===== src/rtl/engine_result_collector.sv =====
// Purpose : round-robin collector of NUM_PROC engine result words into the frame-buffer RAM write port.
// Latency : request seen in cycle N -> req_ack in N+1 -> write_iWR_en in N+2; one write per cycle sustained.
// Backpressure: wr_ready low holds S2 stable; S1 fills behind it, then grants stop until S2 drains.
//
// Ports:
//   clk_iCLK, reset           single clock, synchronous active-high reset
//   engine_req/engine_words   per-engine level request and packed {x,y,itr} word
//   req_ack                   registered one-hot acknowledge, one cycle after capture
//   wr_ready                  RAM side accepts a write this cycle
//   write_iWR_en/address_iADDR/writedata_iDATA   RAM write port (x + y*H_RES, itr)
//   pixel_count/frame_done    accepted writes this frame, one-cycle end-of-frame pulse
//   drop_count                saturating count of off-screen results
//   busy                      either pipeline stage holds a word
module engine_result_collector #(
    parameter int NUM_PROC   = 4,
    parameter int X_WIDTH    = 10,
    parameter int Y_WIDTH    = 9,
    parameter int ITR_WIDTH  = 8,
    parameter int H_RES      = 640,
    parameter int V_RES      = 480,
    parameter int ADDR_WIDTH = 19,
    parameter int WORD_W     = X_WIDTH + Y_WIDTH + ITR_WIDTH
) (
    input  logic                       clk_iCLK,
    input  logic                       reset,
    input  logic [NUM_PROC-1:0]        engine_req,
    input  logic [NUM_PROC*WORD_W-1:0] engine_words,
    output logic [NUM_PROC-1:0]        req_ack,
    input  logic                       wr_ready,
    output logic                       write_iWR_en,
    output logic [ADDR_WIDTH-1:0]      address_iADDR,
    output logic [ITR_WIDTH-1:0]       writedata_iDATA,
    output logic [ADDR_WIDTH-1:0]      pixel_count,
    output logic                       frame_done,
    output logic [7:0]                 drop_count,
    output logic                       busy
);

    localparam int PTR_W = (NUM_PROC > 1) ? $clog2(NUM_PROC) : 1;
    localparam logic [ADDR_WIDTH-1:0] LAST_PIX = ADDR_WIDTH'(H_RES * V_RES - 1);

    // Pipeline state
    logic                  s1_vld;
    logic [WORD_W-1:0]     s1_word;
    logic                  s2_vld;
    logic [ADDR_WIDTH-1:0] s2_addr;
    logic [ITR_WIDTH-1:0]  s2_data;
    logic [NUM_PROC-1:0]   ack_q;
    logic [PTR_W-1:0]      rr_ptr;
    logic [ADDR_WIDTH-1:0] pix_q;
    logic                  frame_q;
    logic [7:0]            drop_q;

    // Handshake terms
    logic s2_xfer;
    logic s1_adv;
    logic s1_free;

    assign s2_xfer = s2_vld && wr_ready;
    assign s1_adv  = s1_vld && (!s2_vld || s2_xfer);
    assign s1_free = !s1_vld || s1_adv;

    // S1 field split and range check
    logic [X_WIDTH-1:0]   s1_x;
    logic [Y_WIDTH-1:0]   s1_y;
    logic [ITR_WIDTH-1:0] s1_itr;
    logic                 on_screen;

    assign s1_x      = s1_word[WORD_W-1 -: X_WIDTH];
    assign s1_y      = s1_word[ITR_WIDTH +: Y_WIDTH];
    assign s1_itr    = s1_word[ITR_WIDTH-1:0];
    assign on_screen = (64'(s1_x) < 64'(H_RES)) && (64'(s1_y) < 64'(V_RES));

    // Round-robin arbitration. The engine acknowledged this cycle still
    // has its request up for the word we already took, so it is masked.
    logic [NUM_PROC-1:0] eligible;
    logic [NUM_PROC-1:0] elig_rot;
    logic [PTR_W-1:0]    gnt_off;
    logic [PTR_W:0]      gnt_sum;
    logic [PTR_W-1:0]    gnt_idx;
    logic                gnt_vld;
    logic [NUM_PROC-1:0] gnt_onehot;
    logic [WORD_W-1:0]   gnt_word;
    logic [PTR_W-1:0]    ptr_next;

    assign eligible = engine_req & ~ack_q;

    always_comb begin
        elig_rot   = '0;
        gnt_off    = '0;
        gnt_sum    = '0;
        gnt_idx    = '0;
        gnt_vld    = 1'b0;
        gnt_onehot = '0;
        gnt_word   = '0;
        ptr_next   = rr_ptr;

        // Rotate so bit 0 is the current highest-priority engine, then
        // take the lowest set bit (loop runs downward so lowest wins).
        elig_rot = NUM_PROC'({eligible, eligible} >> rr_ptr);
        for (int k = NUM_PROC - 1; k >= 0; k--) begin
            if (elig_rot[k]) begin
                gnt_off = PTR_W'(k);
            end
        end

        gnt_sum = {1'b0, rr_ptr} + {1'b0, gnt_off};
        if (gnt_sum >= (PTR_W + 1)'(NUM_PROC)) begin
            gnt_sum = gnt_sum - (PTR_W + 1)'(NUM_PROC);
        end
        gnt_idx = gnt_sum[PTR_W-1:0];

        gnt_vld = s1_free && (|eligible);

        for (int k = 0; k < NUM_PROC; k++) begin
            if (int'(gnt_idx) == k) begin
                gnt_word      = engine_words[k*WORD_W +: WORD_W];
                gnt_onehot[k] = gnt_vld;
            end
        end

        if (gnt_idx == PTR_W'(NUM_PROC - 1)) begin
            ptr_next = '0;
        end else begin
            ptr_next = gnt_idx + 1'b1;
        end
    end

    always_ff @(posedge clk_iCLK) begin
        if (reset) begin
            s1_vld  <= 1'b0;
            s1_word <= '0;
            s2_vld  <= 1'b0;
            s2_addr <= '0;
            s2_data <= '0;
            ack_q   <= '0;
            rr_ptr  <= '0;
            pix_q   <= '0;
            frame_q <= 1'b0;
            drop_q  <= '0;
        end else begin
            ack_q <= gnt_onehot;

            // S1: a grant refills it even while it advances this cycle
            if (gnt_vld) begin
                s1_vld  <= 1'b1;
                s1_word <= gnt_word;
                rr_ptr  <= ptr_next;
            end else if (s1_adv) begin
                s1_vld <= 1'b0;
            end

            // S2: only loaded with on-screen words; otherwise empties on transfer
            if (s1_adv && on_screen) begin
                s2_vld  <= 1'b1;
                s2_addr <= ADDR_WIDTH'(64'(s1_x) + 64'(s1_y) * 64'(H_RES));
                s2_data <= s1_itr;
            end else if (s2_xfer) begin
                s2_vld <= 1'b0;
            end

            if (s1_adv && !on_screen && (drop_q != 8'hFF)) begin
                drop_q <= drop_q + 8'd1;
            end

            frame_q <= 1'b0;
            if (s2_xfer) begin
                if (pix_q == LAST_PIX) begin
                    pix_q   <= '0;
                    frame_q <= 1'b1;
                end else begin
                    pix_q <= pix_q + 1'b1;
                end
            end
        end
    end

    assign req_ack         = ack_q;
    assign write_iWR_en    = s2_vld;
    assign address_iADDR   = s2_addr;
    assign writedata_iDATA = s2_data;
    assign pixel_count     = pix_q;
    assign frame_done      = frame_q;
    assign drop_count      = drop_q;
    assign busy            = s1_vld || s2_vld;

endmodule


===== config.mk =====
export PLATFORM = ihp-sg13g2
export DESIGN_NAME = engine_result_collector
export DESIGN_NICKNAME = d
export VERILOG_FILES = /design/src/rtl/engine_result_collector.sv
export SDC_FILE = /design/constraint.sdc
export NUM_CORES = 1
export LEC_CHECK = 0
export BUFFER_PORTS_ARGS = -buffer_cell sg13g2_buf_2
export CAP_MARGIN = 15
export CELL_PAD_IN_SITES_DETAIL_PLACEMENT = 1
export CELL_PAD_IN_SITES_GLOBAL_PLACEMENT = 1
export CORE_ASPECT_RATIO = 1.75
export CORE_MARGIN = 20
export CORE_UTILIZATION = 45
export CTS_CLUSTER_DIAMETER = 60
export DETAILED_ROUTE_END_ITERATION = 10
export GPL_TIMING_DRIVEN = 0
export PLACE_DENSITY_LB_ADDON = 0.05
export SLEW_MARGIN = 30
export SYNTH_ARGS = -nofsm -noshare
export SYNTH_HDL_FRONTEND = slang
export SYNTH_SLANG_ARGS = --single-unit

===== constraint.sdc =====
create_clock -name clk_iCLK -period 5.54 [get_ports clk_iCLK]
set_clock_uncertainty 0.2 [all_clocks]
set_input_delay 1.108 -clock clk_iCLK [delete_from_list [all_inputs] [get_ports clk_iCLK]]
set_output_delay 1.108 -clock clk_iCLK [all_outputs]
set_load 0.03 [all_outputs]

* Yosys cells after proc, flatten, opt, wreduce, memory -nomap -nowiden *
Cells that the tools add are included.

cells by class
  equality and inequality tests = 6
  reductions and logical operators = 22
  $add $sub $neg = 6
  shift-type cells = 1
  multipliers = 1
  magnitude comparators = 3
  muxes and demuxes = 16
  bitwise logic cells = 7

operators with widths
  operator                                                             count
  27-bit two-way mux                                                   4
  10-bit by 19-bit adder with 19-bit output                            1
  19-bit by 1-bit adder with 19-bit output, second input constant      1
  19-bit == test, second input constant                                1
  19-bit two-way mux                                                   1
  9-bit by 3-bit multiplier with 12-bit output, second input constant  1
  2-bit two-way mux                                                    6
  10-bit less-than comparator, second input constant                   1
  2-bit OR reduction                                                   5
  9-bit less-than comparator, second input constant                    1
  8-bit by 1-bit adder with 8-bit output, second input constant        1
  8-bit != test, second input constant                                 1
  8-bit by 2-bit right shift with 4-bit output                         1
  1-bit logical AND                                                    7
  2-bit == test, second input constant                                 3
  1-bit two-way mux                                                    5
  1-bit NOT                                                            5
  4-bit bitwise AND                                                    1
  4-bit NOT                                                            1
  2-bit nonzero test                                                   2
  4-bit OR reduction                                                   1
  2-bit by 2-bit adder with 3-bit output                               1
  3-bit greater-or-equal comparator, second input constant             1
  1-bit zero test                                                      3
  5 further kinds                                                      7

word-level totals
  output and inout port bits = 61
  logic and storage cells = 75
  input bits = 115
  flip-flop bits (word level) = 90

* Logic depth before layout (Yosys ltp) *
Gate-level depths: netlist of the first run.

  word-level depth = 15
  depth in mapped cells = 11

* Worst setup path before layout of the first run *
Ideal clock, no wire load.

  kind = input to register
  start = in wr_ready
  end = reg pix_q[14] (netlist: pixel_count[14])
  setup slack = 2.921 ns
  path buffers = 1
  stages on the path = 9
  arrival = 2.299 ns
  cells stage by stage = and4_1 > buf_8 > nand4_1 > nor3_2 > nand3_1 > nor2_2 > nand3_1 > xor2_1 > nor2_2

on the way
  longest elaborated chain between the ends = 1

RTL lines
  what                  line  RTL
  start, declared       29    input logic wr_ready,
  1-bit logical AND     59    assign s2_xfer = s2_vld && wr_ready;
  end signal, assigned  172   pix_q <= pix_q + 1'b1;
  end, declared         50    logic [ADDR_WIDTH-1:0] pix_q;

No other way between the ends.
A chain may end at the register's enable or synchronous reset.

* Worst setup path in the final report of the first run *
  start = in engine_req[0]
  end = reg s1_word[23]

on the way
  longest elaborated chain between the ends = 14
  elaborated cells between the ends (all ways) = 20
  classes of those cells = add/sub (2); order compare (1); eq/ne (3); shift (1); mux (9); bitwise (1); reduce/logical (3)

RTL lines
  what                                                                                              line      RTL
  start, declared                                                                                   26        input logic [NUM_PROC-1:0] engine_req,
  4-bit bitwise AND *                                                                               86        assign eligible = engine_req & ~ack_q;
  8-bit by 2-bit right shift with 4-bit output                                                      100       elig_rot = NUM_PROC'({eligible, eligible} >> rr_ptr);
  2-bit two-way mux (4 in a row)                                                                    102       if (elig_rot[k]) begin
  2-bit by 2-bit adder with 3-bit output                                                            107       gnt_sum = {1'b0, rr_ptr} + {1'b0, gnt_off};
  3-bit greater-or-equal comparator or 2-bit by 1-bit subtractor with 2-bit output (tied branches)  108, 109
  2-bit two-way mux                                                                                 108       if (gnt_sum >= (PTR_W + 1)'(NUM_PROC)) begin
  2-bit zero test                                                                                   116       if (int'(gnt_idx) == k) begin
  27-bit two-way mux (4 in a row)                                                                   116
  end signal, assigned                                                                              147       s1_word <= gnt_word;
  end, declared                                                                                     44        logic [WORD_W-1:0] s1_word;

Mark *: on every way between the ends. The rest lies on a longest branch, timed or not.

==> results of run 1 <==
## Yosys cell counts, types with 7 or more instances
cell and instances:
buf_1 39, nand3_1 18, o21ai_1 45, nor2_1 52, nor3_1 15, mux2_1 38
xnor2_1 20, or2_1 8, nand2b_1 31, xor2_1 28, a21oi_1 84, nor2b_1 13
a22oi_1 7, dfrbpq_1 90, inv_1 16, nand2_1 111, and2_1 16, a21o_1 12
## flip-flops by register name, summed over array words and instances, names as in the netlist, 2 cells and up
name and count:
s1_word 27, address_iADDR 19, pixel_count 19, drop_count 8
writedata_iDATA 8, req_ack 4, rr_ptr 2
## power groups by stage
stage               registers [W]  logic [W]  clock network (W)
global placement          0.00113    0.00103                  0
global route              0.00114    0.00126           0.000675
detailed placement        0.00113    0.00113                  0
floorplan                 0.00116   0.000756                  0
CTS                       0.00113    0.00114           0.000649
finish                    0.00112    0.00115           0.000640
## worst min-delay path: stages (launching register included)
cell and delay, ns:
dfrbpq_1 0.18, nand2_1 0.04, o21ai_1 0.04
## metrics by stage
| stage | hold slack (ns) | std cells |
|---|---|---|
| after floorplan | 0.0626 | 795 |
| after global placement | 0.0713 | 969 |
| after detailed placement | 0.0789 | 1010 |
| after CTS | 0.0880 | 1033 |
| after global routing | 0.0991 | 1035 |
| final | 0.0852 | 1035 |
## metal layers
layer / vias to the layer above / wire [um]
Metal2: 2719 / 15900
Metal4: 0 / 952
Metal5: - / 0
Metal1: 3014 / -
Metal3: 135 / 12400
## cell type report
class                      count  share of cell area
multi-input combinational    541               0.393
sequential                    90               0.319
timing repair buffer         217               0.137
clock buffer                  17              0.0541
tie                           90              0.0472
buffer                        57              0.0409
inverter                      17             0.00682
clock inverter                 6             0.00236
## logic make-up after synthesis
group / Yosys count / synth area share
AO/OA/AOI/OAI: 156 / 0.144
XOR/XNOR: 48 / 0.0662
buffers and inverters: 74 / 0.0628
flip-flops: 90 / 0.419
multiplexers: 38 / 0.0655
other: 1 / 0.000690
AND/OR/NAND/NOR: 299 / 0.242
## final timing paths
kind	startpoint	end	slack (ns)	cells past startpoint
setup / recovery	engine_req[0]	s1_word[23]$_SDFFE_PP0P_	2.75	12
hold / removal	s1_word[20]$_SDFFE_PP0P_	s1_word[20]$_SDFFE_PP0P_	0.09	2
hold reg to reg	s1_word[20]$_SDFFE_PP0P_	s1_word[20]$_SDFFE_PP0P_	0.09	2
setup reg to reg	s1_word[13]$_SDFFE_PP0P_	address_iADDR[9]$_SDFFE_PP0P_	3.12	13
==> impl_metrics.ini, run 1 <==
[route]
detailedRoute.firstIterationViolations = 339
final_antenna_net_count = 0
detail_route.wl_per_cell_um = 28.2
route.final.wire_length_um = 29200
via_count = 5868
vias_per_cell = 5.67
firstDrtPassIters = 5
drc = 0

[clock_network]
tritoncts_num_sinks = 90
cts_tree = done
cts_buffers = 17
post-cts-setup-buffer-count = 0
clk_pin_slew_ns = 0.03
cts-hold-fix-buffers = 0
h-tree-depth = 4
clock_path_buffers = 2
cts.root.buffer_cell = buf_8
post_cts_resize_count = 0
worst_skew_pair.late_latency_ns = 0.30

[die]
die_height_um = 242
core_area_um2 = 22600
core.rowCount = 52
fp.dieArea_um2 = 37700
tap_cells = 0
initial_core_util = 0.465
dieWidth_um = 156
design.portCount = 176

[finish]
final_core_utilization = 0.611
layout.area.seq_um2 = 4410
final_common_cell = buf_2
area_of_the_multi_input_gates_um2 = 5440
layout.cells.most_common_list = buf_2 (180), nand2_1 (111), dfrbpq_1 (90), tiehi (90), a21oi_1 (84)
n_antenna_cell = 0
finish.instance_area_um2 = 13800
finish.net_count = 1146
post_route_cells_drive_above_1_share = 0.214
syn2layout_area_growth_pct = 31.5
filler_cell_count = 1625

[pwr]
power.net_switching_w = 0.000911
share_comb_of_total_power = 0.395
intPower_w = 0.00200
share_seq_of_total_power = 0.386
leakagePower_nw = 515
clock_power_share = 0.219
post-layout-total-power_w = 0.00292
switching_share = 0.312
ir_drop_mv = 3.88
power_density_nw_per_um2 = 211

[timing]
setup_tns_ns = 0
slew_violations = 0
post-route-worst-setup-slack_ns = 2.75
fmax_mhz = 359
final_hold_violation_count = 0
final_period_minus_worst_setup_slack_ns = 2.79
max-slew-margin-rel = 0.880
rsz0062_at_grt = false
drv_fanout = 1
report.final.setup_viol = 0
timing.final.crit_share = 0.503
worstMarginPinSlew_ns = 0.302

[critical_path]
worstPathRequired_ns = 5.52
worst_path_cell_with_the_longest_stage_delay = buf_1
timing.setup.critical_path_class = input pin to register
cp_data_arrival_time_ns = 2.77
critical_path.top_delay_family = buffers and inverters
sequence_of_cells_on_the_critical_path = buf_2 -> nor2b_1 -> buf_1 -> o21ai_1 -> a21oi_1 -> mux2_1 -> nand2_1 -> buf_1 -> buf_1 -> mux2_1 -> mux2_1 -> a21o_1
worstPathBufferInverterCount = 4
timing.critical_path.from_type = input pin
crit_path_end_kind = register
maximum_fanout_along_the_worst_path = 8
worst_path_largest_cell_delay_ns = 0.26

[yosys]
post_synth.cell_area_avg_um2 = 14.9
synth-seq-area-share = 0.419
register_bit_count_reported_by_yosys = 90
yosys_most_used_dff = dfrbpq_1
netlist-cell-type-count = 37
yosys_top_cell_area_share = 0.419
synth_top_cells_by_area = dfrbpq_1 (42%), nand2_1 (7.7%), a21oi_1 (7.2%), mux2_1 (6.6%), o21ai_1 (3.9%)
synth.cell_area_um2 = 10500
biggest_area_consumer_among_synthesized_cells = dfrbpq_1
synth.yosys.warnings = 1
synth_cells = 706

[flow_run]
drv.max_cap_violation_count = 0

[grt]
grt_remaining_overflow = 0
top_usage_layer_grt = Metal2
grt_max_degree = 17
metal4_usage = 0.00268
global_route.usage.metal2 = 0.280
grt_antenna_before_repair = 0
grt_usage = 0.106
grt_pass1_wl_um = 44200
grtUsagemetal3 = 0.155
number_of_global_route_vias_before_repair = 6193

[run_status]
violations = fanout limit
outcome = finished, violations left

[min_path]
min_path_type = register to register

[placement]
place_congestion = 0.636
post_place_worst_slack_ns = 2.47
placed_cell_area_um2 = 13000
io_buffers = 174
placed_wire_length_estimate_after_detailed_placement_um = 24000
No activity file was read; power rests on OpenSTA's default activity.
==> run 2: changes to the inputs <==
Settings changed: CORE_UTILIZATION 45 to 42.
Clock period 5.54 ns to 2.6 ns, I/O delays scaled along.
==> impl_metrics.ini, run 2 (synthesis gave the netlist of run 1 again) <==
[die]
initial_core_util = 0.433
fp.dieArea_um2 = 39800
die_height_um = 249
tap_cells = 0
design.portCount = 176
dieWidth_um = 160
core.rowCount = 54
core_area_um2 = 24300

[clock_network]
clock_path_buffers = 2
clk_pin_slew_ns = 0.03
post-cts-setup-buffer-count = 0
cts_tree = done
cts.root.buffer_cell = buf_8
cts-hold-fix-buffers = 0
post_cts_resize_count = 0
h-tree-depth = 4
cts_buffers = 17
tritoncts_num_sinks = 90
worst_skew_pair.late_latency_ns = 0.30

[finish]
finish.net_count = 1146
layout.cells.most_common_list = buf_2 (180), nand2_1 (111), dfrbpq_1 (90), tiehi (90), a21oi_1 (84)
largest_register_by_flop_count = s1_word
syn2layout_area_growth_pct = 31.5
final_common_cell = buf_2
finish.instance_area_um2 = 13800
post_route_cells_drive_above_1_share = 0.214
n_antenna_cell = 0
flip_flop_count_of_the_largest_register_all_copies_and_words_added = 27
filler_cell_count = 1740

[grt]
grt_max_degree = 17
grt_usage = 0.0984
grt_remaining_overflow = 0
number_of_global_route_vias_before_repair = 6063
grt_antenna_before_repair = 0
grt_pass1_wl_um = 43600

[pwr]
leakagePower_nw = 627
power_density_nw_per_um2 = 448
ir_drop_mv = 7.24

[route]
detailedRoute.firstIterationViolations = 279
via_count = 5828
firstDrtPassIters = 4
final_antenna_net_count = 0
vias_per_cell = 5.63
route.final.wire_length_um = 28700
drc = 0
detail_route.wl_per_cell_um = 27.7

[run_status]
violations = fanout limit
outcome = finished, violations left

[timing]
setup_tns_ns = 0
worstMarginPinSlew_ns = 0.286
report.final.setup_viol = 0
hold-worst-slack_ns = 0.0826
final_hold_violation_count = 0
timing.final.crit_share = 0.915
max-slew-margin-rel = 0.886
slew_violations = 0
rsz0062_at_grt = false
final_period_minus_worst_setup_slack_ns = 2.38
drv_fanout = 1
fmax_mhz = 420

[placement]
placed_cell_area_um2 = 13000
io_buffers = 174
placed_wire_length_estimate_after_detailed_placement_um = 24200
place_congestion = 0.620

[critical_path]
cp_data_arrival_time_ns = 2.33
worstReg2RegEnd = address_iADDR[7]$_SDFFE_PP0P_
timing.critical_path.from_type = register
timing.setup.critical_path_class = register to register
reg2regPathDepth = 13
reg2reg_setup_slack_ns = 0.22
maximum_fanout_along_the_worst_path = 8
worstPathRequired_ns = 2.55
crit-reg2reg-launch = s1_word[13]$_SDFFE_PP0P_
crit_path_end_kind = register

[min_path]
min_path_type = register to register
start_point_of_the_worst_hold_path = s1_word[21]$_SDFFE_PP0P_
hold_path_end = s1_word[21]$_SDFFE_PP0P_
timing.hold.worst_path_depth = 2

[flow_run]
drv.max_cap_violation_count = 0
## run 2: cell counts in the layout (fill, tap and decap cells not counted)
Identical to the previous run, type by type.
## run 2: worst max-delay path, stage by stage, from the launching register on
cell and delay (ns):
dfrbpq_1 0.23, buf_2 0.12, buf_1 0.17, buf_1 0.14, buf_1 0.18, nand3_1 0.10, nand2_1 0.09, or2_1 0.09
buf_1 0.12, buf_1 0.22, buf_1 0.17, buf_1 0.20, nor2_1 0.09, nor3_1 0.10
## run 2: worst max-delay path by stage
stage | startpoint | to | cells after the start
2_1_floorplan | wr_ready | pixel_count[14]$_SDFFE_PP0P_ | 9
3_3_place_gp | wr_ready | pixel_count[14]$_SDFFE_PP0P_ | 10
3_5_place_dp | engine_req[0] | s1_word[12]$_SDFFE_PP0P_ | 13
4_1_cts | s1_word[13]$_SDFFE_PP0P_ | address_iADDR[7]$_SDFFE_PP0P_ | 13
5_1_grt | s1_word[13]$_SDFFE_PP0P_ | address_iADDR[4]$_SDFFE_PP0P_ | 13
6_report | s1_word[13]$_SDFFE_PP0P_ | address_iADDR[7]$_SDFFE_PP0P_ | 13
## run 2: area by class of cell
| class | instances | area [um2] | area share |
|---|---|---|---|
| multi-input cells | 541 | 5440 | 0.393 |
| repair buffers | 217 | 1890 | 0.137 |
| tie cells | 90 | 653 | 0.0472 |
| flip-flops and latches | 90 | 4410 | 0.319 |
| clock buffers | 17 | 749 | 0.0541 |
| plain buffers | 57 | 566 | 0.0409 |
| inverters | 17 | 94.3 | 0.00682 |
| clock inverters | 6 | 32.7 | 0.00236 |
## run 2: through the flow
stage / util / std cells / power [W] / setup slack (ns)
floorplan: - / 795 / 0.00409 / 0.569
global placement: 0.524 / 969 / 0.00461 / 0.271
detailed placement: 0.537 / 1011 / 0.00483 / 0.145
CTS: 0.569 / 1034 / 0.00622 / 0.220
global route: 0.570 / 1035 / 0.00653 / 0.0272
finish: 0.570 / 1035 / 0.00620 / 0.222
## run 2: power by group
group | switching [W] | internal, W | total (W)
logic | 0.00137 | 0.00106 | 0.00244
clock network | 0.000436 | 0.000927 | 0.00136
registers | 0.000114 | 0.00228 | 0.00240
total | 0.00192 | 0.00427 | 0.00620
## run 2: metal layers
layer,up-vias,track usage,routed length (um)
Metal2,2655,0.260,15300
Metal5,-,0,0
Metal1,3018,-,-
Metal3,155,0.145,12400
Metal4,0,0.00196,1030
==> run 3: changes to the inputs <==
Settings changed: ABC_AREA set to 1, CORE_UTILIZATION 42 to 40, PLACE_DENSITY set to 0.8, PLACE_DENSITY_LB_ADDON 0.05 to not set.
Clock period 2.6 ns to 2.73 ns, I/O delays scaled along.
==> impl_metrics.ini, run 3 <==
[run_status]
violations = fanout limit
outcome = finished, violations left

[pwr]
leakagePower_nw = 649
power_density_nw_per_um2 = 473
ir_drop_mv = 14.7

[die]
initial_core_util = 0.410
dieWidth_um = 159
core.rowCount = 54
die_height_um = 248
core_area_um2 = 24200
tap_cells = 0
fp.dieArea_um2 = 39500
design.portCount = 176

[clock_network]
cts_tree = done
h-tree-depth = 4
worst_skew_pair.late_latency_ns = 0.30
cts-hold-fix-buffers = 0
tritoncts_num_sinks = 90
clock_path_buffers = 2
cts_buffers = 17
cts.root.buffer_cell = buf_8
clk_pin_slew_ns = 0.03

[timing]
setup_tns_ns = 0
final_period_minus_worst_setup_slack_ns = 2.52
timing.final.crit_share = 0.922
worstMarginPinSlew_ns = 0.340
slew_violations = 0
max-slew-margin-rel = 0.864
hold-worst-slack_ns = 0.0896
report.final.setup_viol = 0
fmax_mhz = 397
drv_fanout = 1
final_hold_violation_count = 0
rsz0062_at_grt = false

[finish]
syn2layout_area_growth_pct = 33.3
final_core_utilization = 0.546
finish.instance_area_um2 = 13200
largest_register_by_flop_count = s1_word
n_antenna_cell = 0
final_common_cell = buf_2
finish.net_count = 1164
layout.cells.most_common_list = buf_2 (185), nand2_1 (102), dfrbpq_1 (90), tiehi (90), nor2_1 (89)
post_route_cells_drive_above_1_share = 0.224
final_cells = 1053
flip_flop_count_of_the_largest_register_all_copies_and_words_added = 27

[critical_path]
worstPathBufferInverterCount = 7
timing.critical_path.from_type = input pin
worst_path_largest_cell_delay_ns = 0.18
maximum_fanout_along_the_worst_path = 8
critical_path.top_delay_family = simple AND/OR/NAND/NOR gates
worstPathRequired_ns = 2.71
cp_data_arrival_time_ns = 2.49
worst_path_cell_with_the_longest_stage_delay = nor2b_1
crit_path_end_kind = register
sequence_of_cells_on_the_critical_path = buf_2 -> nor2b_1 -> o21ai_1 -> nor2_1 -> nor2b_1 -> nand2_2 -> nand3_1 -> nand2_1 -> nand2_1 -> buf_8 -> buf_1 -> nand2b_1 -> buf_2 -> buf_2 -> buf_2 -> buf_2 -> nor2b_1 -> nor2_1 -> nor2b_1 -> nor2_1
critical-path-top-cell-by-count = buf_2
timing.setup.critical_path_class = input pin to register

[yosys]
synth_top_cells_by_area = dfrbpq_1 (44%), nand2_1 (7.5%), o21ai_1 (6.7%), nor2_1 (6.5%), nor2b_1 (4.4%)
post_synth.cell_area_avg_um2 = 13.6
yosys.cell_count.top_type = nand2_1
synth.yosys.warnings = 1
yosys_top_cell_area_share = 0.445
synth.cell_area_um2 = 9910
yosys_most_used_dff = dfrbpq_1
biggest_area_consumer_among_synthesized_cells = dfrbpq_1
synth-seq-area-share = 0.445
synth_commonest_cells = nand2_1 (102), dfrbpq_1 (90), nor2_1 (89)
synth_cells = 729
register_bit_count_reported_by_yosys = 90
netlist-cell-type-count = 29

[placement]
placed_cell_area_um2 = 12400
place_congestion = 0.601
io_buffers = 174
numPlacedInstances = 1026
placed_wire_length_estimate_after_detailed_placement_um = 23100

[grt]
top_usage_layer_grt = Metal2
grt_usage = 0.0963
global_route.usage.metal2 = 0.246
grtUsagemetal3 = 0.150
grt_remaining_overflow = 0
number_of_global_route_vias_before_repair = 5779
grt_max_degree = 17
grt_antenna_before_repair = 0
grt_pass1_wl_um = 41400
metal4_usage = 0

[route]
route.final.wire_length_um = 27500
drc = 0
firstDrtPassIters = 4
vias_per_cell = 5.30
final_antenna_net_count = 0
detail_route.wl_per_cell_um = 26.1
via_count = 5584
detailedRoute.firstIterationViolations = 262

[flow_run]
drv.max_cap_violation_count = 0

[min_path]
min_path_type = register to register
run 3: cell types whose count changed after synthesis, sizes merged, moves of 21 or more:
cell,previous run,this run
nor2,56,95
nand3,18,41
o21ai,45,73
mux2,38,0
a21oi,86,45
nor2b,13,54
nor3,17,47
inv,17,70
xor2,28,7
run 3: power breakdown:
group	total (W)	switching, W	internal [W]
logic	0.00263	0.00160	0.00104
clock network	0.00131	0.000422	0.000884
registers	0.00231	0.000130	0.00218
run 3: metal layers:
metal,wire length (um),up-vias
Metal1,-,2969
Metal2,14500,2521
Metal3,12500,90
Metal4,457,4
Metal5,26,-
run 3: final cells by class:
type	instances	area (um2)
Tie cell	90	653
Sequential cell	90	4410
Timing Repair Buffer	212	1870
Clock inverter	6	32.7
Clock buffer	17	749
Buffer	38	385
Multi-Input combinational cell	530	4720
Inverter	70	388
Fill cell	1779	11000
run 3: worst paths after layout:
path                                        start                               to  slack (ns)  depth (start not counted)
hold / removal    writedata_iDATA[4]$_SDFFE_PP0P_  writedata_iDATA[4]$_SDFFE_PP0P_        0.09                          2
setup reg to reg           rr_ptr[0]$_SDFFE_PP0P_         s1_word[12]$_SDFFE_PP0P_        0.29                         20
hold reg to reg   writedata_iDATA[4]$_SDFFE_PP0P_  writedata_iDATA[4]$_SDFFE_PP0P_        0.09                          2
setup / recovery                    engine_req[0]         s1_word[12]$_SDFFE_PP0P_        0.21                         20
run 3: repair_timing:
action                     CTS  global route
setup buffers                0             4
setup endpoints to repair    0            22
resized for setup            0             6
run 3: worst register-to-register path, stage by stage (launching register included):
cell      delay [ns]
dfrbpq_1        0.20
buf_8           0.09
inv_4           0.03
o21ai_1         0.15
nor2_1          0.07
nor2b_1         0.08
nand2_2         0.07
nand3_1         0.05
nand2_1         0.05
nand2_1         0.07
buf_8           0.09
buf_1           0.16
nand2b_1        0.11
buf_2           0.10
buf_2           0.15
buf_2           0.13
buf_2           0.14
nor2b_1         0.06
nor2_1          0.06
nor2b_1         0.18
nor2_1          0.07
run 3: cells by family after synthesis:
kind of cell | synth area share
AO/OA/AOI/OAI | 0.108
XOR/XNOR | 0.0410
buffers and inverters | 0.0780
flip-flops | 0.445
other | 0.000732
AND/OR/NAND/NOR | 0.327
run 3: through the flow:
| stage | setup WS (ns) | total power (W) |
|---|---|---|
| floorplan | 0.620 | 0.00402 |
| CTS | 0.0517 | 0.00623 |
| finish | 0.214 | 0.00625 |
| global route | 0.00428 | 0.00663 |
| detailed placement | -0.258 | 0.00490 |
| global placement | 0.176 | 0.00469 |
